This design was run with a modified .lib file in place of the original IHP SG13G2 PDK's. Gate delays, capacitances and power were changed (see the excerpt below), so these are not the results of the original IHP SG13G2. The PDK's .lef, .gds and wire RC files are unchanged.

## config.mk

```make
export PLATFORM = ihp-sg13g2
export DESIGN_NAME = hazard_controller
export DESIGN_NICKNAME = d
export VERILOG_FILES = /design/src/rtl/cpu_ctrl_pkg.sv /design/src/rtl/forward_unit.sv /design/src/rtl/hazard_controller.sv
export SDC_FILE = /design/constraint.sdc
export NUM_CORES = 1
export LEC_CHECK = 0
export BUFFER_PORTS_ARGS = -buffer_cell sg13g2_buf_2
export CAP_MARGIN = 0
export CORE_UTILIZATION = 45
export CTS_BUF_LIST = sg13g2_buf_8
export DETAILED_ROUTE_END_ITERATION = 6
export GPL_TIMING_DRIVEN = 0
export LIB_FILES = /design/modified/sg13g2_stdcell_typ_1p20V_25C.lib
export PLACE_DENSITY = 0.81
export SKIP_LAST_GASP = 1
export SLEW_MARGIN = 20
export SYNTH_ARGS = -nofsm -noshare
export SYNTH_HDL_FRONTEND = slang
export SYNTH_SLANG_ARGS = --single-unit
export TNS_END_PERCENT = 1
```

## constraint.sdc

```tcl
create_clock -name clk -period 2.63 [get_ports clk]
set_input_delay 0.263 -clock clk [delete_from_list [all_inputs] [get_ports clk]]
set_output_delay 0.263 -clock clk [all_outputs]
set_load 0.005 [all_outputs]
```

## src/rtl/cpu_ctrl_pkg.sv

```systemverilog
// ============================================================================
// cpu_ctrl_pkg : shared types and constants for the MIPSCPU pipeline control
// Revision 1.0 : initial release
// ============================================================================
`default_nettype none

package cpu_ctrl_pkg;

  localparam int DEF_REG_ADDR_W = 5;

  typedef enum logic [0:0] {
    RUN      = 1'b0,
    MEM_WAIT = 1'b1
  } state_t;

  localparam logic [1:0] FWD_RF  = 2'b00;
  localparam logic [1:0] FWD_MEM = 2'b10;
  localparam logic [1:0] FWD_WB  = 2'b01;

  // The younger (MEM) producer holds the newer value, so it wins over WB.
  function automatic logic [1:0] fwd_sel(input logic mem_hit, input logic wb_hit);
    if (mem_hit) begin
      return FWD_MEM;
    end else if (wb_hit) begin
      return FWD_WB;
    end else begin
      return FWD_RF;
    end
  endfunction

endpackage

`default_nettype wire

```

## src/rtl/forward_unit.sv

```systemverilog
// ============================================================================
// forward_unit : combinational EX-stage operand bypass selection
// Revision 1.0 : initial release
// ============================================================================
`default_nettype none

module forward_unit
  import cpu_ctrl_pkg::*;
#(
  parameter int REG_ADDR_W = DEF_REG_ADDR_W
) (
  input  logic [REG_ADDR_W-1:0] ex_rs,
  input  logic [REG_ADDR_W-1:0] ex_rt,
  input  logic [REG_ADDR_W-1:0] mem_rd,
  input  logic                  mem_reg_write,
  input  logic [REG_ADDR_W-1:0] wb_rd,
  input  logic                  wb_reg_write,
  output logic [1:0]            fwd_a,
  output logic [1:0]            fwd_b
);

  logic mem_valid;
  logic wb_valid;
  logic mem_hit_a;
  logic mem_hit_b;
  logic wb_hit_a;
  logic wb_hit_b;

  // Register 0 is hard-wired to zero and must never be bypassed.
  assign mem_valid = mem_reg_write && (mem_rd != '0);
  assign wb_valid  = wb_reg_write  && (wb_rd  != '0);

  assign mem_hit_a = mem_valid && (mem_rd == ex_rs);
  assign mem_hit_b = mem_valid && (mem_rd == ex_rt);
  assign wb_hit_a  = wb_valid  && (wb_rd  == ex_rs);
  assign wb_hit_b  = wb_valid  && (wb_rd  == ex_rt);

  assign fwd_a = fwd_sel(mem_hit_a, wb_hit_a);
  assign fwd_b = fwd_sel(mem_hit_b, wb_hit_b);

endmodule

`default_nettype wire

```

## src/rtl/hazard_controller.sv

```systemverilog
// ============================================================================
// hazard_controller : stall/flush/bubble sequencing and forwarding for the
//                     5-stage MIPSCPU, with memory-wait freeze and debug counters
// Revision 1.0 : initial release
// ============================================================================
`default_nettype none

module hazard_controller
  import cpu_ctrl_pkg::*;
#(
  parameter int REG_ADDR_W = DEF_REG_ADDR_W,
  parameter int TIMEOUT    = 64,
  parameter int CNT_W      = 16
) (
  input  logic                  clk,
  input  logic                  rst,
  input  logic [REG_ADDR_W-1:0] id_rs,
  input  logic [REG_ADDR_W-1:0] id_rt,
  input  logic                  id_uses_rt,
  input  logic [REG_ADDR_W-1:0] ex_rs,
  input  logic [REG_ADDR_W-1:0] ex_rt,
  input  logic [REG_ADDR_W-1:0] ex_rd,
  input  logic                  ex_mem_read,
  input  logic                  ex_branch_taken,
  input  logic [REG_ADDR_W-1:0] mem_rd,
  input  logic                  mem_reg_write,
  input  logic [REG_ADDR_W-1:0] wb_rd,
  input  logic                  wb_reg_write,
  input  logic                  mem_req,
  input  logic                  mem_ready,
  output logic                  pc_stall,
  output logic                  if_id_stall,
  output logic                  id_ex_stall,
  output logic                  ex_mem_stall,
  output logic                  mem_wb_stall,
  output logic                  id_ex_bubble,
  output logic                  if_id_flush,
  output logic                  id_ex_flush,
  output logic [1:0]            fwd_a,
  output logic [1:0]            fwd_b,
  output logic [CNT_W-1:0]      stall_count,
  output logic                  mem_timeout
);

  localparam int                WAIT_W    = $clog2(TIMEOUT + 1);
  localparam logic [WAIT_W-1:0] WAIT_ONE  = WAIT_W'(1);
  localparam logic [WAIT_W-1:0] WAIT_MAX  = WAIT_W'(TIMEOUT);
  localparam logic [WAIT_W-1:0] WAIT_LAST = WAIT_W'(TIMEOUT - 1);
  localparam logic [CNT_W-1:0]  CNT_ONE   = CNT_W'(1);
  localparam logic [CNT_W-1:0]  CNT_MAX   = {CNT_W{1'b1}};

  state_t            state;
  logic [WAIT_W-1:0] wait_cnt;

  logic       freeze;
  logic       branch_flush;
  logic       load_use;
  logic       id_dep;
  logic [1:0] fwd_a_raw;
  logic [1:0] fwd_b_raw;

  forward_unit #(
    .REG_ADDR_W (REG_ADDR_W)
  ) u_forward_unit (
    .ex_rs         (ex_rs),
    .ex_rt         (ex_rt),
    .mem_rd        (mem_rd),
    .mem_reg_write (mem_reg_write),
    .wb_rd         (wb_rd),
    .wb_reg_write  (wb_reg_write),
    .fwd_a         (fwd_a_raw),
    .fwd_b         (fwd_b_raw)
  );

  // A same-cycle completion in RUN never freezes; MEM_WAIT holds until ready.
  always_comb begin
    freeze = 1'b0;
    case (state)
      RUN:      freeze = mem_req && !mem_ready;
      MEM_WAIT: freeze = !mem_ready;
      default:  freeze = 1'b0;
    endcase
  end

  assign id_dep       = (ex_rd == id_rs) || (id_uses_rt && (ex_rd == id_rt));
  assign branch_flush = !freeze && ex_branch_taken;
  assign load_use     = !freeze && !ex_branch_taken && ex_mem_read &&
                        (ex_rd != '0) && id_dep;

  // Controls are forced quiet while reset is held, independent of the inputs.
  assign pc_stall     = rst && (freeze || load_use);
  assign if_id_stall  = rst && (freeze || load_use);
  assign id_ex_stall  = rst && freeze;
  assign ex_mem_stall = rst && freeze;
  assign mem_wb_stall = rst && freeze;
  assign id_ex_bubble = rst && load_use;
  assign if_id_flush  = rst && branch_flush;
  assign id_ex_flush  = rst && branch_flush;
  assign fwd_a        = rst ? fwd_a_raw : FWD_RF;
  assign fwd_b        = rst ? fwd_b_raw : FWD_RF;

  always_ff @(posedge clk or negedge rst) begin
    if (!rst) begin
      state       <= RUN;
      wait_cnt    <= '0;
      mem_timeout <= 1'b0;
      stall_count <= '0;
    end else begin
      case (state)
        RUN: begin
          if (mem_req && !mem_ready) begin
            state    <= MEM_WAIT;
            wait_cnt <= '0;
          end
        end
        MEM_WAIT: begin
          if (wait_cnt != WAIT_MAX) begin
            wait_cnt <= wait_cnt + WAIT_ONE;
          end
          // Sticky: only reset clears the timeout indication.
          if (wait_cnt == WAIT_LAST) begin
            mem_timeout <= 1'b1;
          end
          if (mem_ready) begin
            state <= RUN;
          end
        end
        default: begin
          state <= RUN;
        end
      endcase

      if (pc_stall && (stall_count != CNT_MAX)) begin
        stall_count <= stall_count + CNT_ONE;
      end
    end
  end

endmodule

`default_nettype wire

```

## ihp-sg13g2_excerpts/config.mk

```make
# Some lines of ihp-sg13g2/config.mk
# A value set with ?= is a default, which the design's own settings replace.
export DONT_USE_CELLS += \
sg13g2_lgcp_1 \
sg13g2_sighold \
sg13g2_slgcp_1 \
sg13g2_dfrbp_2
export IO_PLACER_V ?= Metal2
export IO_PLACER_H ?= Metal3
export MIN_ROUTING_LAYER    ?= Metal2
export MAX_ROUTING_LAYER    ?= Metal5
```

## ihp-sg13g2_excerpts/tech.lef

```lef
# Some lines of ihp-sg13g2/lef/sg13g2_tech.lef
LAYER Metal1
  TYPE ROUTING ;
  DIRECTION HORIZONTAL ;
  PITCH 0.42 ;
  WIDTH 0.16 ;
END Metal1
LAYER Metal2
  TYPE ROUTING ;
  DIRECTION VERTICAL ;
  PITCH 0.48 ;
  WIDTH 0.20 ;
END Metal2
LAYER Metal3
  TYPE ROUTING ;
  DIRECTION HORIZONTAL ;
  PITCH 0.42 ;
  WIDTH 0.20 ;
END Metal3
LAYER Metal4
  TYPE ROUTING ;
  DIRECTION VERTICAL ;
  PITCH 0.48 ;
  WIDTH 0.20 ;
END Metal4
LAYER Metal5
  TYPE ROUTING ;
  DIRECTION HORIZONTAL ;
  PITCH 0.42 ;
  WIDTH 0.20 ;
END Metal5
# Some lines of ihp-sg13g2/lef/sg13g2_stdcell.lef
SITE CoreSite
  CLASS CORE ;
  SIZE 0.48 BY 3.78 ;
END CoreSite
```

## ihp-sg13g2_excerpts/setRC.tcl

```tcl
# Some lines of ihp-sg13g2/setRC.tcl
# Resistance in kohm and capacitance in pF, per um of wire. Final timing uses extracted values instead.
set_layer_rc -layer Metal2 -resistance 2.53519E-03 -capacitance 1.69121E-04
set_layer_rc -layer Metal3 -resistance 1.54329E-03 -capacitance 1.82832E-04
set_layer_rc -layer Metal4 -resistance 6.31424E-04 -capacitance 1.66454E-04
set_layer_rc -layer Metal5 -resistance 6.84051E-04 -capacitance 8.57431E-05
set_wire_rc -signal -resistance 2.07259E-03 -capacitance 1.73072E-04
set_wire_rc -clock -resistance 2.48603E-03 -capacitance 1.44812E-04
```

## ihp-sg13g2_excerpts/modified/cells.lib

```liberty
/* Modified .lib (not the original IHP SG13G2 values) */
/* Excerpt of the modified library that the flow read. Cells: for some kinds of gate, the type with
   the most instances after synthesis of the first run. Some cells of the worst setup path after
   synthesis of the first run are included. Some of that path's arcs have their delay table, with
   only the index points near the path's slews and loads. Of an arc's conditions, only those that
   set its delay on the path are kept. The other tables are samples, cut to their first index
   points. Other cells, attributes and tables are omitted. */
/* /design/modified/sg13g2_stdcell_typ_1p20V_25C.lib (modified) */
library (sg13g2_stdcell_typ_1p20V_25C) {
  delay_model : table_lookup;
  capacitive_load_unit (1,pf);
  leakage_power_unit : "1pW";
  time_unit : "1ns";
  voltage_unit : "1V";
  nom_voltage : 1.2;
  power_lut_template (POWER_7x7ds1) {
    variable_1 : input_transition_time;
    variable_2 : total_output_net_capacitance;
  }
  lu_table_template (TIMING_DELAY_7x7ds1) {
    variable_1 : input_net_transition;
    variable_2 : total_output_net_capacitance;
  }
  power_lut_template (passive_POWER_7x1ds1) {
    variable_1 : input_transition_time;
  }
  cell (sg13g2_a221oi_1) {
    area : 14.5152;
    pin (Y) {
      direction : "output";
      function : "!((A1*A2)+(B1*B2)+C1)";
      max_capacitance : 0.3;
      timing () {
        related_pin : "B1";
        timing_sense : negative_unate;
        timing_type : combinational;
        when : "(A1 * !A2 * B2 * !C1)";
        cell_fall (TIMING_DELAY_7x7ds1) {
          index_1 ("0.174, 0.3294, 0.6408");
          index_2 ("0.001, 0.0234, 0.039");
          values ( \
            "0.143046, 0.323723, 0.424027", \
            "0.184148, 0.411197, 0.527318", \
            "0.241131, 0.542578, 0.688679" \
          );
        }
      }
    }
    pin (A1) {
      direction : "input";
      capacitance : 0.00281822;
      rise_capacitance : 0.00279419;
      fall_capacitance : 0.00284226;
    }
    pin (A2) {
      direction : "input";
      capacitance : 0.00285235;
      rise_capacitance : 0.00289822;
      fall_capacitance : 0.00280648;
    }
    pin (B1) {
      direction : "input";
      capacitance : 0.0027783;
      rise_capacitance : 0.0027704;
      fall_capacitance : 0.00278621;
    }
    pin (B2) {
      direction : "input";
      capacitance : 0.00286956;
      rise_capacitance : 0.00293099;
      fall_capacitance : 0.00280814;
    }
    pin (C1) {
      direction : "input";
      capacitance : 0.0027131;
      rise_capacitance : 0.0027867;
      fall_capacitance : 0.00263951;
    }
  }
  cell (sg13g2_a22oi_1) {
    area : 10.8486;
    cell_leakage_power : 141.642;
    pin (Y) {
      direction : "output";
      function : "!((A1*A2)+(B1*B2))";
      max_capacitance : 0.3;
    }
    pin (A1) {
      direction : "input";
      capacitance : 0.00294843;
      rise_capacitance : 0.00292654;
      fall_capacitance : 0.00297032;
    }
    pin (A2) {
      direction : "input";
      capacitance : 0.00294091;
      rise_capacitance : 0.00298971;
      fall_capacitance : 0.00289211;
    }
    pin (B1) {
      direction : "input";
      capacitance : 0.00288598;
      rise_capacitance : 0.0030163;
      fall_capacitance : 0.00275567;
    }
    pin (B2) {
      direction : "input";
      capacitance : 0.00286462;
      rise_capacitance : 0.00292485;
      fall_capacitance : 0.0028044;
    }
  }
  cell (sg13g2_and2_1) {
    area : 9.072;
    cell_leakage_power : 82.566;
    pin (X) {
      direction : "output";
      function : "(A*B)";
      max_capacitance : 0.3;
      timing () {
        related_pin : "A";
        timing_sense : positive_unate;
        timing_type : combinational;
        cell_rise (TIMING_DELAY_7x7ds1) {
          index_1 ("0.0186, 0.0966, 0.174");
          index_2 ("0.001, 0.0234, 0.039");
          values ( \
            "0.078894, 0.160748, 0.212754", \
            "0.1172, 0.200212, 0.252128", \
            "0.142337, 0.226332, 0.278517" \
          );
        }
      }
    }
    pin (A) {
      direction : "input";
      capacitance : 0.00272054;
      rise_capacitance : 0.00272248;
      fall_capacitance : 0.00271859;
    }
    pin (B) {
      direction : "input";
      capacitance : 0.00271365;
      rise_capacitance : 0.00277077;
      fall_capacitance : 0.00265653;
    }
  }
  cell (sg13g2_buf_1) {
    area : 7.2576;
    cell_leakage_power : 63.9839;
    pin (X) {
      direction : "output";
      function : "A";
      max_capacitance : 0.3;
    }
    pin (A) {
      direction : "input";
      capacitance : 0.00278397;
      rise_capacitance : 0.00282006;
      fall_capacitance : 0.00274788;
    }
  }
  cell (sg13g2_buf_8) {
    area : 23.5872;
    pin (X) {
      direction : "output";
      function : "A";
      max_capacitance : 2.4;
      timing () {
        related_pin : "A";
        timing_sense : positive_unate;
        timing_type : combinational;
        cell_rise (TIMING_DELAY_7x7ds1) {
          index_1 ("0.0186, 0.0966, 0.174, 0.3294");
          index_2 ("0.001, 0.1872");
          values ( \
            "0.0821295, 0.189205", \
            "0.137707, 0.246512", \
            "0.173866, 0.285556", \
            "0.226151, 0.344402" \
          );
        }
      }
    }
    pin (A) {
      direction : "input";
      capacitance : 0.0105359;
      rise_capacitance : 0.0107119;
      fall_capacitance : 0.0103599;
    }
  }
  cell (sg13g2_dfrbpq_1) {
    area : 48.9888;
    cell_leakage_power : 449.254;
    pin (Q) {
      direction : "output";
      function : "IQ";
      max_capacitance : 0.3;
      timing () {
        related_pin : "CLK";
        timing_sense : non_unate;
        timing_type : rising_edge;
        cell_rise (TIMING_DELAY_7x7ds1) {
          index_1 ("0.0186, 0.0966");
          index_2 ("0.001, 0.0234, 0.039");
          values ( \
            "0.253225, 0.358921, 0.429093", \
            "0.31409, 0.420717, 0.491077" \
          );
        }
      }
    }
    pin (CLK) {
      direction : "input";
      capacitance : 0.00337901;
      rise_capacitance : 0.00362261;
      fall_capacitance : 0.00309481;
      internal_power () {
        rise_power (passive_POWER_7x1ds1) {
          index_1 ("0.0186, 0.0966");
          values ( \
            "0.00850604, 0.00820859" \
          );
        }
      }
    }
    pin (D) {
      direction : "input";
      capacitance : 0.00173194;
      rise_capacitance : 0.00171963;
      fall_capacitance : 0.00174426;
    }
    pin (RESET_B) {
      direction : "input";
      capacitance : 0.00620573;
      rise_capacitance : 0.00621784;
      fall_capacitance : 0.00619562;
    }
    ff (IQ,IQN) {
      clear : "RESET_B'";
      clocked_on : "CLK";
      next_state : "D";
    }
  }
  cell (sg13g2_inv_1) {
    area : 5.4432;
    cell_leakage_power : 59.853;
    pin (Y) {
      direction : "output";
      function : "!(A)";
      max_capacitance : 0.3;
      timing () {
        related_pin : "A";
        timing_sense : negative_unate;
        timing_type : combinational;
        cell_rise (TIMING_DELAY_7x7ds1) {
          index_1 ("0.0186, 0.0966, 0.174");
          index_2 ("0.001, 0.0234, 0.039");
          values ( \
            "0.0361939, 0.149419, 0.225521", \
            "0.0701068, 0.224187, 0.303322", \
            "0.0870484, 0.283413, 0.371777" \
          );
        }
      }
    }
    pin (A) {
      direction : "input";
      capacitance : 0.00275275;
      rise_capacitance : 0.00280243;
      fall_capacitance : 0.00270308;
    }
  }
  cell (sg13g2_mux2_1) {
    area : 18.144;
    cell_leakage_power : 182.291;
    pin (X) {
      direction : "output";
      function : "(!S*A0)+(S*A1)";
      max_capacitance : 0.3;
      timing () {
        related_pin : "A0";
        timing_sense : positive_unate;
        timing_type : combinational;
        cell_rise (TIMING_DELAY_7x7ds1) {
          index_1 ("0.0186, 0.0966, 0.174");
          index_2 ("0.001, 0.0234");
          values ( \
            "0.0956479, 0.181146", \
            "0.138643, 0.224544", \
            "0.167901, 0.254883" \
          );
        }
      }
    }
    pin (A0) {
      direction : "input";
      capacitance : 0.00319763;
      rise_capacitance : 0.00324646;
      fall_capacitance : 0.00314879;
    }
    pin (A1) {
      direction : "input";
      capacitance : 0.0033173;
      rise_capacitance : 0.00336594;
      fall_capacitance : 0.00326867;
    }
    pin (S) {
      direction : "input";
      capacitance : 0.00580786;
      rise_capacitance : 0.00586108;
      fall_capacitance : 0.00575463;
    }
  }
  cell (sg13g2_nand2b_2) {
    area : 14.5152;
    pin (Y) {
      direction : "output";
      function : "!(!A_N*B)";
      max_capacitance : 0.6;
      timing () {
        related_pin : "B";
        timing_sense : negative_unate;
        timing_type : combinational;
        cell_rise (TIMING_DELAY_7x7ds1) {
          index_1 ("0.0186, 0.0966, 0.174");
          index_2 ("0.001, 0.0468");
          values ( \
            "0.0309726, 0.13236", \
            "0.0591594, 0.197725", \
            "0.0728699, 0.249089" \
          );
        }
      }
    }
    pin (A_N) {
      direction : "input";
      capacitance : 0.00193572;
      rise_capacitance : 0.00196424;
      fall_capacitance : 0.00190721;
    }
    pin (B) {
      direction : "input";
      capacitance : 0.00494178;
      rise_capacitance : 0.00502337;
      fall_capacitance : 0.00486019;
    }
  }
  cell (sg13g2_nand3_1) {
    area : 9.072;
    cell_leakage_power : 74.1071;
    pin (Y) {
      direction : "output";
      function : "!(A*B*C)";
      max_capacitance : 0.3;
    }
    pin (A) {
      direction : "input";
      capacitance : 0.0025342;
      rise_capacitance : 0.00256585;
      fall_capacitance : 0.00250254;
    }
    pin (B) {
      direction : "input";
      capacitance : 0.00264835;
      rise_capacitance : 0.00274112;
      fall_capacitance : 0.00255558;
    }
    pin (C) {
      direction : "input";
      capacitance : 0.00262167;
      rise_capacitance : 0.00272822;
      fall_capacitance : 0.00251512;
    }
  }
  cell (sg13g2_nand4_1) {
    area : 10.8864;
    pin (Y) {
      direction : "output";
      function : "!(A*B*C*D)";
      max_capacitance : 0.3;
      timing () {
        related_pin : "C";
        timing_sense : negative_unate;
        timing_type : combinational;
        cell_fall (TIMING_DELAY_7x7ds1) {
          index_1 ("0.0966, 0.174");
          index_2 ("0.001, 0.0234, 0.039");
          values ( \
            "0.160405, 0.439266, 0.62734", \
            "0.187827, 0.47915, 0.668286" \
          );
        }
      }
    }
    pin (A) {
      direction : "input";
      capacitance : 0.00252651;
      rise_capacitance : 0.00255417;
      fall_capacitance : 0.00249883;
    }
    pin (B) {
      direction : "input";
      capacitance : 0.0026491;
      rise_capacitance : 0.00273414;
      fall_capacitance : 0.00256405;
    }
    pin (C) {
      direction : "input";
      capacitance : 0.00266558;
      rise_capacitance : 0.00276181;
      fall_capacitance : 0.00256935;
    }
    pin (D) {
      direction : "input";
      capacitance : 0.00263942;
      rise_capacitance : 0.00274672;
      fall_capacitance : 0.00253213;
    }
  }
  cell (sg13g2_nor4_1) {
    area : 10.8864;
    cell_leakage_power : 119.714;
    pin (Y) {
      direction : "output";
      function : "!(A+B+C+D)";
      max_capacitance : 0.3;
    }
    pin (A) {
      direction : "input";
      capacitance : 0.00283741;
      rise_capacitance : 0.00280478;
      fall_capacitance : 0.00287004;
    }
    pin (B) {
      direction : "input";
      capacitance : 0.00285285;
      rise_capacitance : 0.00284418;
      fall_capacitance : 0.00286151;
    }
    pin (C) {
      direction : "input";
      capacitance : 0.00282371;
      rise_capacitance : 0.00283686;
      fall_capacitance : 0.00281056;
    }
    pin (D) {
      direction : "input";
      capacitance : 0.00269096;
      rise_capacitance : 0.00277824;
      fall_capacitance : 0.00260369;
    }
  }
  cell (sg13g2_nor4_2) {
    area : 21.7728;
    pin (Y) {
      direction : "output";
      function : "!(A+B+C+D)";
      max_capacitance : 0.6;
      timing () {
        related_pin : "A";
        timing_sense : negative_unate;
        timing_type : combinational;
        cell_rise (TIMING_DELAY_7x7ds1) {
          index_1 ("0.174, 0.3294, 0.6408, 1.263");
          index_2 ("0.001, 0.0468");
          values ( \
            "0.243769, 0.68633", \
            "0.27974, 0.740899", \
            "0.321555, 0.832605", \
            "0.360348, 0.971792" \
          );
        }
      }
    }
    pin (A) {
      direction : "input";
      capacitance : 0.00547094;
      rise_capacitance : 0.00540773;
      fall_capacitance : 0.00553413;
    }
    pin (B) {
      direction : "input";
      capacitance : 0.0054313;
      rise_capacitance : 0.00541482;
      fall_capacitance : 0.00544778;
    }
    pin (C) {
      direction : "input";
      capacitance : 0.00538846;
      rise_capacitance : 0.00541514;
      fall_capacitance : 0.00536177;
    }
    pin (D) {
      direction : "input";
      capacitance : 0.00525727;
      rise_capacitance : 0.00543275;
      fall_capacitance : 0.0050818;
    }
  }
  cell (sg13g2_o21ai_1) {
    area : 9.072;
    cell_leakage_power : 89.9144;
    pin (Y) {
      direction : "output";
      function : "!((A1+A2)*B1)";
      max_capacitance : 0.3;
      timing () {
        related_pin : "A1";
        timing_sense : negative_unate;
        timing_type : combinational;
        cell_rise (TIMING_DELAY_7x7ds1) {
          index_1 ("0.0186, 0.0966");
          index_2 ("0.001, 0.0234, 0.039");
          values ( \
            "0.120983, 0.404765, 0.599081", \
            "0.17258, 0.463418, 0.658246" \
          );
        }
      }
      internal_power () {
        related_pin : "B1";
        rise_power (POWER_7x7ds1) {
          index_1 ("0.0186, 0.0966, 0.174");
          index_2 ("0.001, 0.0234, 0.039");
          values ( \
            "0.00126008, 0.0016422, 0.00163653", \
            "0.00114597, 0.00146658, 0.00149558", \
            "0.00125629, 0.00135895, 0.00146041" \
          );
        }
      }
    }
    pin (A1) {
      direction : "input";
      capacitance : 0.00300068;
      rise_capacitance : 0.00308312;
      fall_capacitance : 0.00291824;
    }
    pin (A2) {
      direction : "input";
      capacitance : 0.00297313;
      rise_capacitance : 0.00313951;
      fall_capacitance : 0.00280676;
    }
    pin (B1) {
      direction : "input";
      capacitance : 0.00285657;
      rise_capacitance : 0.00293666;
      fall_capacitance : 0.00277648;
    }
  }
  cell (sg13g2_or4_1) {
    area : 14.5152;
    cell_leakage_power : 139.002;
    pin (X) {
      direction : "output";
      function : "(A+B+C+D)";
      max_capacitance : 0.3;
      timing () {
        related_pin : "A";
        timing_sense : positive_unate;
        timing_type : combinational;
        cell_rise (TIMING_DELAY_7x7ds1) {
          index_1 ("0.0186, 0.0966, 0.174");
          index_2 ("0.001, 0.0234");
          values ( \
            "0.0736295, 0.149538", \
            "0.120587, 0.196329", \
            "0.153035, 0.230123" \
          );
        }
      }
    }
    pin (A) {
      direction : "input";
      capacitance : 0.00258785;
      rise_capacitance : 0.00260102;
      fall_capacitance : 0.00257468;
    }
    pin (B) {
      direction : "input";
      capacitance : 0.00249715;
      rise_capacitance : 0.00253225;
      fall_capacitance : 0.00246206;
    }
    pin (C) {
      direction : "input";
      capacitance : 0.00246439;
      rise_capacitance : 0.00251537;
      fall_capacitance : 0.00241342;
    }
    pin (D) {
      direction : "input";
      capacitance : 0.00238229;
      rise_capacitance : 0.00248657;
      fall_capacitance : 0.00227801;
    }
  }
  cell (sg13g2_xor2_1) {
    area : 14.5152;
    cell_leakage_power : 206.995;
    pin (X) {
      direction : "output";
      function : "(A^B)";
      max_capacitance : 0.3;
      timing () {
        related_pin : "B";
        timing_sense : positive_unate;
        timing_type : combinational;
        when : "!A";
        cell_fall (TIMING_DELAY_7x7ds1) {
          index_1 ("0.0966, 0.174, 0.3294");
          index_2 ("0.001, 0.0234");
          values ( \
            "0.180607, 0.281", \
            "0.214827, 0.317746", \
            "0.263343, 0.371285" \
          );
        }
      }
      internal_power () {
        related_pin : "B";
        rise_power (POWER_7x7ds1) {
          index_1 ("0.0186, 0.0966");
          index_2 ("0.001, 0.0234, 0.039");
          values ( \
            "0.00653096, 0.00614614, 0.00594719", \
            "0.00589048, 0.00583946, 0.00571092" \
          );
        }
      }
    }
    pin (A) {
      direction : "input";
      capacitance : 0.00672197;
      rise_capacitance : 0.00680197;
      fall_capacitance : 0.00664195;
    }
    pin (B) {
      direction : "input";
      capacitance : 0.00600866;
      rise_capacitance : 0.00610362;
      fall_capacitance : 0.00591371;
    }
  }
}
```

Results with the modified .lib:
Cells and area after synthesis of the first run, for the excerpt's cell types
instances and area
  cell type         number  area (µm²)
  xor2_1            30      435.5
  dfrbpq_1          25      1224.7
  o21ai_1           15      136.1
  inv_1             14      76.2
  nand3_1           10      90.7
  nor4_1            9       98.0
  and2_1            7       63.5
  buf_1             6       43.5
  nand4_1           5       54.4
  or4_1             4       58.1
  a22oi_1           3       32.5
  nor4_2            2       43.5
  mux2_1            2       36.3
  a221oi_1          2       29.0
  buf_8             1       23.6
  nand2b_2          1       14.5
  other types (14)  51      571.5
  all cells         187     3031.7

Slew, load and delay along the worst setup path after synthesis of the first run
Ideal clock, no wire load.

start of the path
  kind = register -> register
  clock arrival at the launching flip-flop = 0.0000 ns

arc by arc
  cell type  timing arc  transitions   input transition (ns)  load capacitance (pF)  cell delay (ns)  arrival at the output (ns)
  dfrbpq_1   CLK to Q    rise to rise  0.0000                 0.0197                 0.3267           0.3267
  nand4_1    C to Y      rise to fall  0.1440                 0.0222                 0.4484           0.7751
  nor4_2     A to Y      fall to rise  0.4202                 0.0055                 0.3387           1.1138
  a221oi_1   B1 to Y     rise to fall  0.2101                 0.0074                 0.2072           1.3210
  nand2b_2   B to Y      fall to rise  0.1671                 0.0163                 0.1294           1.4504
  buf_8      A to X      rise to rise  0.1052                 0.0472                 0.1688           1.6192
  nor3_1     C to Y      rise to fall  0.0591                 0.0059                 0.0787           1.6979
  xor2_1     B to X      fall to fall  0.0975                 0.0017                 0.1843           1.8823

at the end point
  arrival = 1.8823 ns
  required time = 2.3834 ns
  path slack = 0.5012 ns

Results with the modified .lib:
==> metrics, run 1 <==
Sink Count 25; R2R Path Start state$_DFF_PN0_; combinational share of power 18.5%; max-fanout violation count 0; CTS Hold Bufs 0; relative slew slack 84.9%; initial antenna violation count 0; pwr/cell area ~220 nW/um^2; sequential power share between 50% and 60%; Synthesis Warnings 1; Area growth syn-to-layout 28.4%; DP HPWL about 5500 um; CP required roughly 2.6 ns; synthesized cell area between 3000 and 4000 um^2; MaxCap Viol Count 0; Worst R2R Setup Slack between 0.2 and 0.3 ns; RR Endpoint stall_count[2]$_DFFE_PN0P_; Via density between 5 and 6; GRT Resource Usage Total roughly 6.8%; Final Cell Area just under 4000 um^2; Core Area roughly 6500 um^2; routed wire length per instance roughly 24 um; Max Clock Skew between 0.002 and 0.0025 ns; largest net degree at the start of global routing 9; Mapped Avg Cell Area around 16 um^2; top cell type's share of synthesized area 40.4%; Clock power frac between 20% and 30%; starting density of the core 46.8%; Yosys reg bits 25; Layout Nets around 320; # Taps 0; largest cells by area after synthesis dfrbpq_1, xor2_1, xnor2_1, o21ai_1, nor4_1; worst hold stages 3; vias in the first global route 1634; Worst setup SP type input port; final wirelength around 6600 um; clock-pin slew on the worst setup and hold paths approximately 0.050 ns; global-route wire length before repair approximately 10000 um; I/O Buffers 72; sequential area share after synthesis ~40%; Routed Antenna Nets 0; Crit path depth 10; Gate Count Post-Synth roughly 190; Critical Setup Path Class input port to flip-flop; outcome completed; maximum fanout along the worst path 8; Reg2Reg Depth 9; worst path bufs/invs 6; placed cell area 3740 um^2; switching share of power between 20 and 30%; Tcrit/Tclk final 89.5%; total global routing overflow 0; Slowest-stage cell, CP buf_1; fraction of layout cells with a size suffix above 1 between 30% and 40%; cts bufs inserted 5; Max VDD drop about 1900 uV; Switch Pwr about 230 uW; DRT Pass-1 Iters 4; hold path endpoint state$_DFF_PN0_; P_int between 600 and 700 uW; Clk Latency, worst-skew pair roughly 0.23 ns; Clock Tree Buf Depth 2; Slew Viols, Final 0; CTS tree built; Slew @ Worst Pin around 0.38 ns; WP data arrival 2.34 ns; Period minus WS final approximately 2.4 ns; synth unique cells 30; final setup fails 0; dominant cell type by area after synthesis dfrbpq_1; detailed-route via count approximately 1500; Top Family by Delay on Critical Path buffers and inverters; CP cell instances buf_2 -> buf_1 -> buf_1 -> inv_1 -> a221oi_1 -> nand2b_2 -> buf_8 -> buf_2 -> nor2_1 -> xnor2_1; antenna diode instance count 0; Leak Pwr ~0.16 uW; Hold Crit Start mem_ready; Mapped Nets between 200 and 250; # H-tree levels 2; max frequency around 430 MHz; TNS Setup 0 ns; DRC violations left 0; crit-path max cell delay about 0.37 ns; Die H between 100 and 150 um; RSZ-0062 raised after global routing false; HP Class input port to flip-flop; gp weighted congestion 0.573; Die Width 117 um; full die area 13700 um^2; CTS root buf buf_8; IO Pins 73; initial drt markers between 90 and 100; Core Rows 21; final hold violations 0; crit end category flip-flop
==> cells in the mapped netlist <==
cell	n
a21o_1	2
nand3_1	10
or2_1	1
nor4_2	2
a21oi_1	1
a22oi_1	3
nor2b_1	1
nor3_1	3
buf_1	6
xor2_1	30
inv_1	14
xnor2_1	15
and4_1	1
nand4_1	5
buf_8	1
and3_1	1
nor3_2	5
nor2_2	1
a221oi_1	2
mux2_1	2
dfrbpq_1	25
nand2_1	8
nand2b_1	2
nand3b_1	1
nand2b_2	1
o21ai_1	15
nor2_1	9
or4_1	4
and2_1	7
nor4_1	9
==> sequential cells by signal, summed over array words and instances (netlist names) <==
register / cells
stall_count: 16
mem_timeout: 1
wait_cnt: 7
state: 1
==> worst register-to-register path, stage delays in order, from the launching register on <==
cell and delay (ns):
dfrbpq_2 0.38, inv_2 0.14, a21o_2 0.27, inv_1 0.14
a221oi_1 0.12, nand2b_2 0.29, buf_8 0.18, buf_2 0.20
nor2_1 0.16, xnor2_1 0.20
==> metrics by stage <==
stage                     total power (uW)  cells  setup slack, ns  util [%]  hold slack [ns]
final                                  846    276            0.277      60.1            0.477
after global routing                   892    276           0.0238      60.1            0.506
after CTS                              853    275          0.00128      59.9            0.525
after detailed placement               654    266           -0.188      57.7            0.496
after global placement                 645    259           0.0824      56.9            0.486
after floorplan                        563    187            0.501         -            0.420
==> what timing repair did <==
action	CTS	global route
resized for setup	1	3
pin swaps	1	0
gates cloned	0	0
setup buffers	1	1
setup endpoints to repair	8	12
==> logic make-up (layout without fill, tap and decap cells) <==
kind of cell	count (synthesis)	count (layout)	synth area share [%]
xor+xnor	45	45	21.5
compound gates	23	23	7.66
flops	25	25	40.4
mux	2	2	1.20
buf+inv	21	110	4.73
simple gates	71	71	24.5
==> worst max-delay path by stage <==
stage,start,to
floorplan,stall_count[0]$_DFFE_PN0P_,stall_count[5]$_DFFE_PN0P_
global placement,rst,stall_count[5]$_DFFE_PN0P_
detailed placement,stall_count[0]$_DFFE_PN0P_,stall_count[2]$_DFFE_PN0P_
CTS,state$_DFF_PN0_,stall_count[11]$_DFFE_PN0P_
global route,state$_DFF_PN0_,stall_count[2]$_DFFE_PN0P_
finish,rst,stall_count[2]$_DFFE_PN0P_
==> placed cells by master (no fill, tap or decap), types with 2 or more instances in the layout <==
| cell type | count |
|---|---|
| nor4_2 | 2 |
| inv_1 | 16 |
| nor3_2 | 5 |
| nor2_1 | 9 |
| nand4_1 | 5 |
| nand2_1 | 8 |
| a221oi_1 | 2 |
| nand2b_1 | 2 |
| or4_1 | 4 |
| mux2_1 | 2 |
| o21ai_1 | 15 |
| buf_2 | 73 |
| nor4_1 | 9 |
| nand3_1 | 10 |
| xor2_1 | 30 |
| buf_1 | 14 |
| xnor2_1 | 15 |
| dfrbpq_1 | 24 |
| buf_8 | 6 |
| and2_1 | 7 |
| a22oi_1 | 3 |
| nor3_1 | 3 |
==> layer usage <==
metal	global-route usage, %	wire [um]	vias up
Metal5	0	0	-
Metal2	17.4	3530	664
Metal1	-	-	838
Metal4	0	72	0
Metal3	10.5	2970	17
==> power groups by stage <==
| stage | clock network, uW | logic, uW | registers, uW |
|---|---|---|---|
| after floorplan | 0 | 74.3 | 489 |
| after global placement | 0 | 149 | 496 |
| after detailed placement | 0 | 156 | 498 |
| after CTS | 202 | 158 | 493 |
| after global routing | 215 | 176 | 501 |
| final | 197 | 157 | 493 |
==> final cells by class <==
class                           instances  area [um^2]
Clock buffer                            5          118
Inverter                               14         78.0
Multi-Input combinational cell        141         1670
Timing Repair Buffer                   81          720
Clock inverter                          3         16.3
Buffer                                  7         67.1
Sequential cell                        25         1230
Fill cell                             369         2590
Power figures use the tool's default switching activity.
==> inputs of run 2 (changes only) <==
--- a/config.mk
+++ b/config.mk
@@ -12,7 +12,7 @@
 export DETAILED_ROUTE_END_ITERATION = 6
 export GPL_TIMING_DRIVEN = 0
 export LIB_FILES = /design/modified/sg13g2_stdcell_typ_1p20V_25C.lib
-export PLACE_DENSITY = 0.81
+export PLACE_DENSITY_LB_ADDON = 0.3
 export SKIP_LAST_GASP = 1
 export SLEW_MARGIN = 20
 export SYNTH_ARGS = -nofsm -noshare
Results with the modified .lib:
==> run 2 against run 1 <==
Effect of this change: worst hold slack improved by 0.037 ns; utilization about the same; sequential cell count unchanged; critical endpoint is now stall_count[10]$_DFFE_PN0P_; power about the same; design area about the same; highest routed layer unchanged; first-iteration DRC count decreased by 53%; largest cell class unchanged; sequential share of layout area about the same; die area unchanged; worst setup slack got worse by 0.028 ns; clock-buffer cell count unchanged; global-route usage decreased by 0.089 points.
==> metrics, run 2 (synthesis results as in run 1) <==
Leak Pwr 0.160 uW (about the same); # Taps 0 (unchanged); cts bufs inserted 5 (unchanged); combinational share of power 18.1% (was 18.5%); Worst R2R Setup Slack 0.25 ns (was 0.28 ns); CTS tree built (unchanged); Max Clock Skew 0.00293 ns (was 0.00214 ns); CP cell instances inv_2 -> a21o_1 -> a221oi_1 -> nand2b_2 -> buf_8 -> buf_2 -> nor3_2 -> xor2_1 (was buf_2 -> buf_1 -> buf_1 -> inv_1 -> a221oi_1 -> nand2b_2 -> buf_8 -> buf_2 -> nor2_1 -> xnor2_1); Tcrit/Tclk final 90.5% (was 89.5%); CP required 2.63 ns (was 2.61 ns); most flop-heavy register stall_count (unchanged); Core Rows 21 (unchanged); Switch Pwr 234 uW (about the same); Clock power frac 23.6% (was 23.3%); initial drt markers 44 (was 93); max FFs per register 16 (unchanged); gp weighted congestion 0.577 (was 0.573); P_int 611 uW (about the same); Slew Viols, Final 0 (unchanged); DRT Pass-1 Iters 4 (unchanged); crit end category flip-flop (unchanged); Via density 5.43 (was 5.50); total global routing overflow 0 (unchanged); largest net degree at the start of global routing 9 (unchanged); final hold violations 0 (unchanged); TNS Setup 0 ns (unchanged); Critical Setup Path Class flip-flop to flip-flop (was input port to flip-flop); CTS root buf buf_8 (unchanged); commonest non-fill, non-tap cell in the layout buf_2 (unchanged); antenna diode instance count 0 (unchanged); RSZ-0062 raised after global routing false (unchanged); top flop regs stall_count (16), wait_cnt (7) (unchanged); detailed-route via count 1498 (was 1519); Sink Count 25 (unchanged); max-fanout violation count 0 (unchanged); Slew @ Worst Pin 0.327 ns (was 0.378 ns); Power, Total 845 uW (was 846 uW); WP data arrival 2.38 ns (was 2.34 ns); DP HPWL 5400 um (was 5490 um); relative slew slack 87.0% (was 84.9%); HP Class flip-flop to flip-flop (was input port to flip-flop); global-route wire length before repair 10500 um (was 10400 um); max frequency 420 MHz (was 425 MHz); multi-input logic area 1660 um^2 (was 1670 um^2); pwr/cell area 217 nW/um^2 (about the same); area taken by flip-flops and latches 1230 um^2 (unchanged); I/O Buffers 72 (unchanged); IO Pins 73 (unchanged); fraction of layout cells with a size suffix above 1 32.6% (was 33.0%); # H-tree levels 2 (unchanged); vias in the first global route 1698 (was 1634); maximum fanout along the worst path 8 (unchanged); final wirelength 6440 um (was 6570 um); initial antenna violation count 0 (unchanged); Slowest-stage cell, CP dfrbpq_2 (was buf_1); Max VDD drop 2000 uV (was 1890 uV); Filler cells 362 (was 369); Worst setup SP type flip-flop (was input port); clock-pin slew on the worst setup and hold paths 0.05 ns (about the same); sequential power share 58.3% (was 58.2%); Routed Antenna Nets 0 (unchanged); final setup fails 0 (unchanged); full die area 13700 um^2 (unchanged); Clk Latency, worst-skew pair 0.23 ns (about the same); Die Width 117 um (unchanged); outcome completed (unchanged); MaxCap Viol Count 0 (unchanged); DRC violations left 0 (unchanged); crit-path max cell delay 0.38 ns (was 0.37 ns); Layout Nets 319 (unchanged); most frequent cells in the layout buf_2, xor2_1, dfrbpq_1, inv_1 (unchanged); Area growth syn-to-layout 28.3% (was 28.4%); Die H 117 um (unchanged); switching share of power 27.7% (about the same); starting density of the core 46.8% (unchanged); Clock Tree Buf Depth 2 (unchanged); Core Area 6480 um^2 (unchanged); routed wire length per instance 23.3 um (was 23.8 um); GRT Resource Usage Total 6.66% (was 6.75%); Period minus WS final 2.38 ns (was 2.35 ns)
run 2: path summary, 6_finish.rpt:
kind / start / endpoint / cells after the start
setup reg to reg: state$_DFF_PN0_ / stall_count[10]$_DFFE_PN0P_ / 8
max in group asynchronous: rst / stall_count[13]$_DFFE_PN0P_ / 4
hold / removal: mem_timeout$_DFFE_PN0P_ / mem_timeout$_DFFE_PN0P_ / 2
min in group asynchronous: rst / stall_count[15]$_DFFE_PN0P_ / 3
setup / recovery: state$_DFF_PN0_ / stall_count[10]$_DFFE_PN0P_ / 8
hold reg to reg: mem_timeout$_DFFE_PN0P_ / mem_timeout$_DFFE_PN0P_ / 2
run 2: what timing repair did:
action	CTS	global route
resized for setup	1	2
setup endpoints to repair	8	8
hold buffers	0	0
pin swaps	1	2
setup buffers	1	1
endpoints found under the hold margin	0	0
run 2: power by group through the flow:
| stage | Clock (uW) | Sequential, uW | Combinational (uW) |
|---|---|---|---|
| final | 200 | 492 | 153 |
| after detailed placement | 0 | 498 | 155 |
| after global placement | 0 | 497 | 151 |
| after floorplan | 0 | 489 | 74.3 |
| after CTS | 204 | 493 | 156 |
| after global routing | 219 | 500 | 176 |
run 2: per-stage QoR:
| step | hold slack [ns] | instances | setup WS [ns] | cell area [um^2] | utilization, % |
|---|---|---|---|---|---|
| after global routing | 0.564 | 276 | 0.0193 | 3890 | 60.1 |
| final | 0.514 | 276 | 0.249 | 3890 | 60.1 |
| after floorplan | 0.420 | 187 | 0.501 | 3030 | - |
| after detailed placement | 0.501 | 266 | -0.240 | 3740 | 57.7 |
| after global placement | 0.491 | 259 | 0.0943 | 3690 | 56.9 |
| after CTS | 0.517 | 275 | 0.0103 | 3880 | 59.9 |
run 2: cell type report:
type / count / area share, %
inverter: 14 / 2.01
clock inverter: 3 / 0.420
buffer: 7 / 1.73
sequential: 25 / 31.5
multi-input combinational: 141 / 42.8
clock buffer: 5 / 3.03
timing repair buffer: 81 / 18.5
run 2: worst max-delay path: cells and delay by family, from the launching register on:
kind	cells	cell delay, ns
flops	1	0.38
buf+inv	3	0.53
simple gates	2	0.40
xor+xnor	1	0.22
compound gates	2	0.62
run 2: metal layers:
layer	vias up	routed length [um]	track usage (%)
Metal3	8	3180	11.7
Metal2	654	3210	15.4
Metal4	0	58	0
Metal1	836	-	-
Metal5	-	0	0
==> inputs of run 3 (changes only) <==
--- a/config.mk
+++ b/config.mk
@@ -7,11 +7,13 @@
 export LEC_CHECK = 0
 export BUFFER_PORTS_ARGS = -buffer_cell sg13g2_buf_2
 export CAP_MARGIN = 0
+export CORE_ASPECT_RATIO = 1.2
 export CORE_UTILIZATION = 45
 export CTS_BUF_LIST = sg13g2_buf_8
 export DETAILED_ROUTE_END_ITERATION = 6
 export GPL_TIMING_DRIVEN = 0
 export LIB_FILES = /design/modified/sg13g2_stdcell_typ_1p20V_25C.lib
+export MAX_ROUTING_LAYER = Metal4
 export PLACE_DENSITY_LB_ADDON = 0.3
 export SKIP_LAST_GASP = 1
 export SLEW_MARGIN = 20
Results with the modified .lib:
==> run 3 against run 2 <==
Effect of this change: sequential cell count unchanged; worst hold slack gained 0.0039 ns; combinational power about the same; design area fell by 0.33%; via count down 1.3%; maximum frequency is 1.3% higher; critical path type unchanged; critical endpoint is now stall_count[8]$_DFFE_PN0P_; largest cell class unchanged; highest routed layer unchanged.
==> metrics, run 3 (synthesis results as in run 1) <==
starting density of the core 46.9% (was 46.8%); antenna diode instance count 0 (unchanged); WP data arrival 2.35 ns (was 2.38 ns); largest net degree at the start of global routing 9 (unchanged); gp weighted congestion 0.741 (was 0.577); # Taps 0 (unchanged); Max Clock Skew 0.00336 ns (was 0.00293 ns); IO Pins 73 (unchanged); DRC violations left 0 (unchanged); worst path bufs/invs 4 (was 3); final wirelength 6520 um (was 6440 um); final hold violations 0 (unchanged); DP HPWL 5610 um (was 5400 um); Routed Antenna Nets 0 (unchanged); Core Area 6470 um^2 (was 6480 um^2); Die H 125 um (was 117 um); most flop-heavy register stall_count (unchanged); total global routing overflow 0 (unchanged); Non-Filler Instances 274 (was 276); DRT Pass-1 Iters 4 (unchanged); Leak Pwr 0.164 uW (was 0.160 uW); Die Width 110 um (was 117 um); max FFs per register 16 (unchanged); dpl cells 265 (was 266); Power, Total 845 uW (about the same); GRT Resource Usage Total 9.52% (was 6.66%); Top Family by Delay on Critical Path buffers and inverters (was compound AO/OA/AOI/OAI gates); initial antenna violation count 0 (unchanged); Sink Count 25 (unchanged); I/O Buffers 72 (unchanged); fin worst setup slack 0.280 ns (was 0.249 ns); RSZ-0062 raised after global routing false (unchanged); commonest non-fill, non-tap cell in the layout buf_2 (unchanged); Max VDD drop 1130 uV (was 2000 uV); MaxCap Viol Count 0 (unchanged); outcome completed (unchanged); detailed-route via count 1478 (was 1498); fraction of layout cells with a size suffix above 1 33.2% (was 32.6%); maximum fanout along the worst path 8 (unchanged); Slowest-stage cell, CP dfrbpq_2 (unchanged); full die area 13700 um^2 (about the same); final core occ 59.9% (was 60.1%); Layout Nets 317 (was 319); Worst setup SP type flip-flop (unchanged); top flop regs stall_count (16), wait_cnt (7) (unchanged); pwr/cell area 218 nW/um^2 (was 217 nW/um^2); Critical Setup Path Class flip-flop to flip-flop (unchanged); relative slew slack 85.4% (was 87.0%); Post-Place Setup Slack -0.255 ns (was -0.240 ns); Via density 5.39 (was 5.43); max frequency 426 MHz (was 420 MHz); most frequent cells in the layout buf_2, xor2_1, dfrbpq_1, inv_1 (unchanged); max-fanout violation count 0 (unchanged); vias in the first global route 1636 (was 1698); # H-tree levels 2 (unchanged); clock-pin slew on the worst setup and hold paths 0.05 ns (about the same); Clk Latency, worst-skew pair 0.23 ns (about the same); initial drt markers 61 (was 44); Area growth syn-to-layout 27.9% (was 28.3%); Slew @ Worst Pin 0.366 ns (was 0.327 ns); CTS tree built (unchanged); Core Rows 23 (was 21); CP required 2.63 ns (about the same); CTS root buf buf_8 (unchanged); crit-path max cell delay 0.38 ns (about the same); CP cell instances inv_2 -> a21o_1 -> inv_1 -> a221oi_1 -> nand2b_2 -> buf_8 -> buf_2 -> nor3_2 -> xor2_1 (was inv_2 -> a21o_1 -> a221oi_1 -> nand2b_2 -> buf_8 -> buf_2 -> nor3_2 -> xor2_1); final setup fails 0 (unchanged); crit end category flip-flop (unchanged); Slew Viols, Final 0 (unchanged); routed wire length per instance 23.8 um (was 23.3 um); cts bufs inserted 5 (unchanged); global-route wire length before repair 10300 um (was 10500 um); Tcrit/Tclk final 89.4% (was 90.5%); Clock Tree Buf Depth 2 (unchanged); HP Class flip-flop to flip-flop (unchanged); Period minus WS final 2.35 ns (was 2.38 ns)
## run 3: layout make-up
type	instances	area, um^2
Buffer	7	67.1
Fill cell	349	2590
Clock inverter	3	16.3
Sequential cell	25	1230
Inverter	14	78.0
Multi-Input combinational cell	141	1660
Timing Repair Buffer	79	708
Clock buffer	5	118
## run 3: timing repair
action                                  4_1_cts  5_1_grt
endpoints found under the setup margin        8        8
hold endpoints to repair                      0        0
resized for setup                             1        3
hold buffers                                  0        0
pin swaps                                     1        0
setup buffers                                 1        0
## run 3: worst paths after layout
| check | start | to | cells past startpoint | slack, ns |
|---|---|---|---|---|
| max | state$_DFF_PN0_ | stall_count[8]$_DFFE_PN0P_ | 9 | 0.28 |
| min | mem_timeout$_DFFE_PN0P_ | mem_timeout$_DFFE_PN0P_ | 2 | 0.52 |
| max reg2reg | state$_DFF_PN0_ | stall_count[8]$_DFFE_PN0P_ | 9 | 0.28 |
| min reg2reg | mem_timeout$_DFFE_PN0P_ | mem_timeout$_DFFE_PN0P_ | 2 | 0.52 |
| max in group asynchronous | rst | stall_count[13]$_DFFE_PN0P_ | 4 | 1.11 |
| min in group asynchronous | rst | stall_count[8]$_DFFE_PN0P_ | 2 | 0.60 |
## run 3: per-layer routing
layer   global-route usage, %  vias up  routed length (um)
Metal1                      -      838                   -
Metal2                   18.1      613                3720
Metal3                   10.2       27                2690
Metal4                      0        0                 119
Metal5                      -        -                   0
## run 3: stage by stage
step	instance area [um^2]	setup TNS, ns	hold slack, ns
2_1_floorplan	3030	0	0.420
3_3_place_gp	3690	0	0.494
3_5_place_dp	3730	-1.77	0.499
4_1_cts	3870	0	0.506
5_1_grt	3880	0	0.572
6_report	3880	0	0.518
## run 3: report_power, final
| group | internal, uW | switching, uW |
|---|---|---|
| clock network | 92.6 | 105 |
| logic | 68.8 | 87.1 |
| registers | 449 | 42.1 |
| total | 611 | 234 |
## run 3: tightest hold or removal path: stages, from the launching register on
cell and delay (ns):
dfrbpq_1 0.30, inv_1 0.07, o21ai_1 0.08
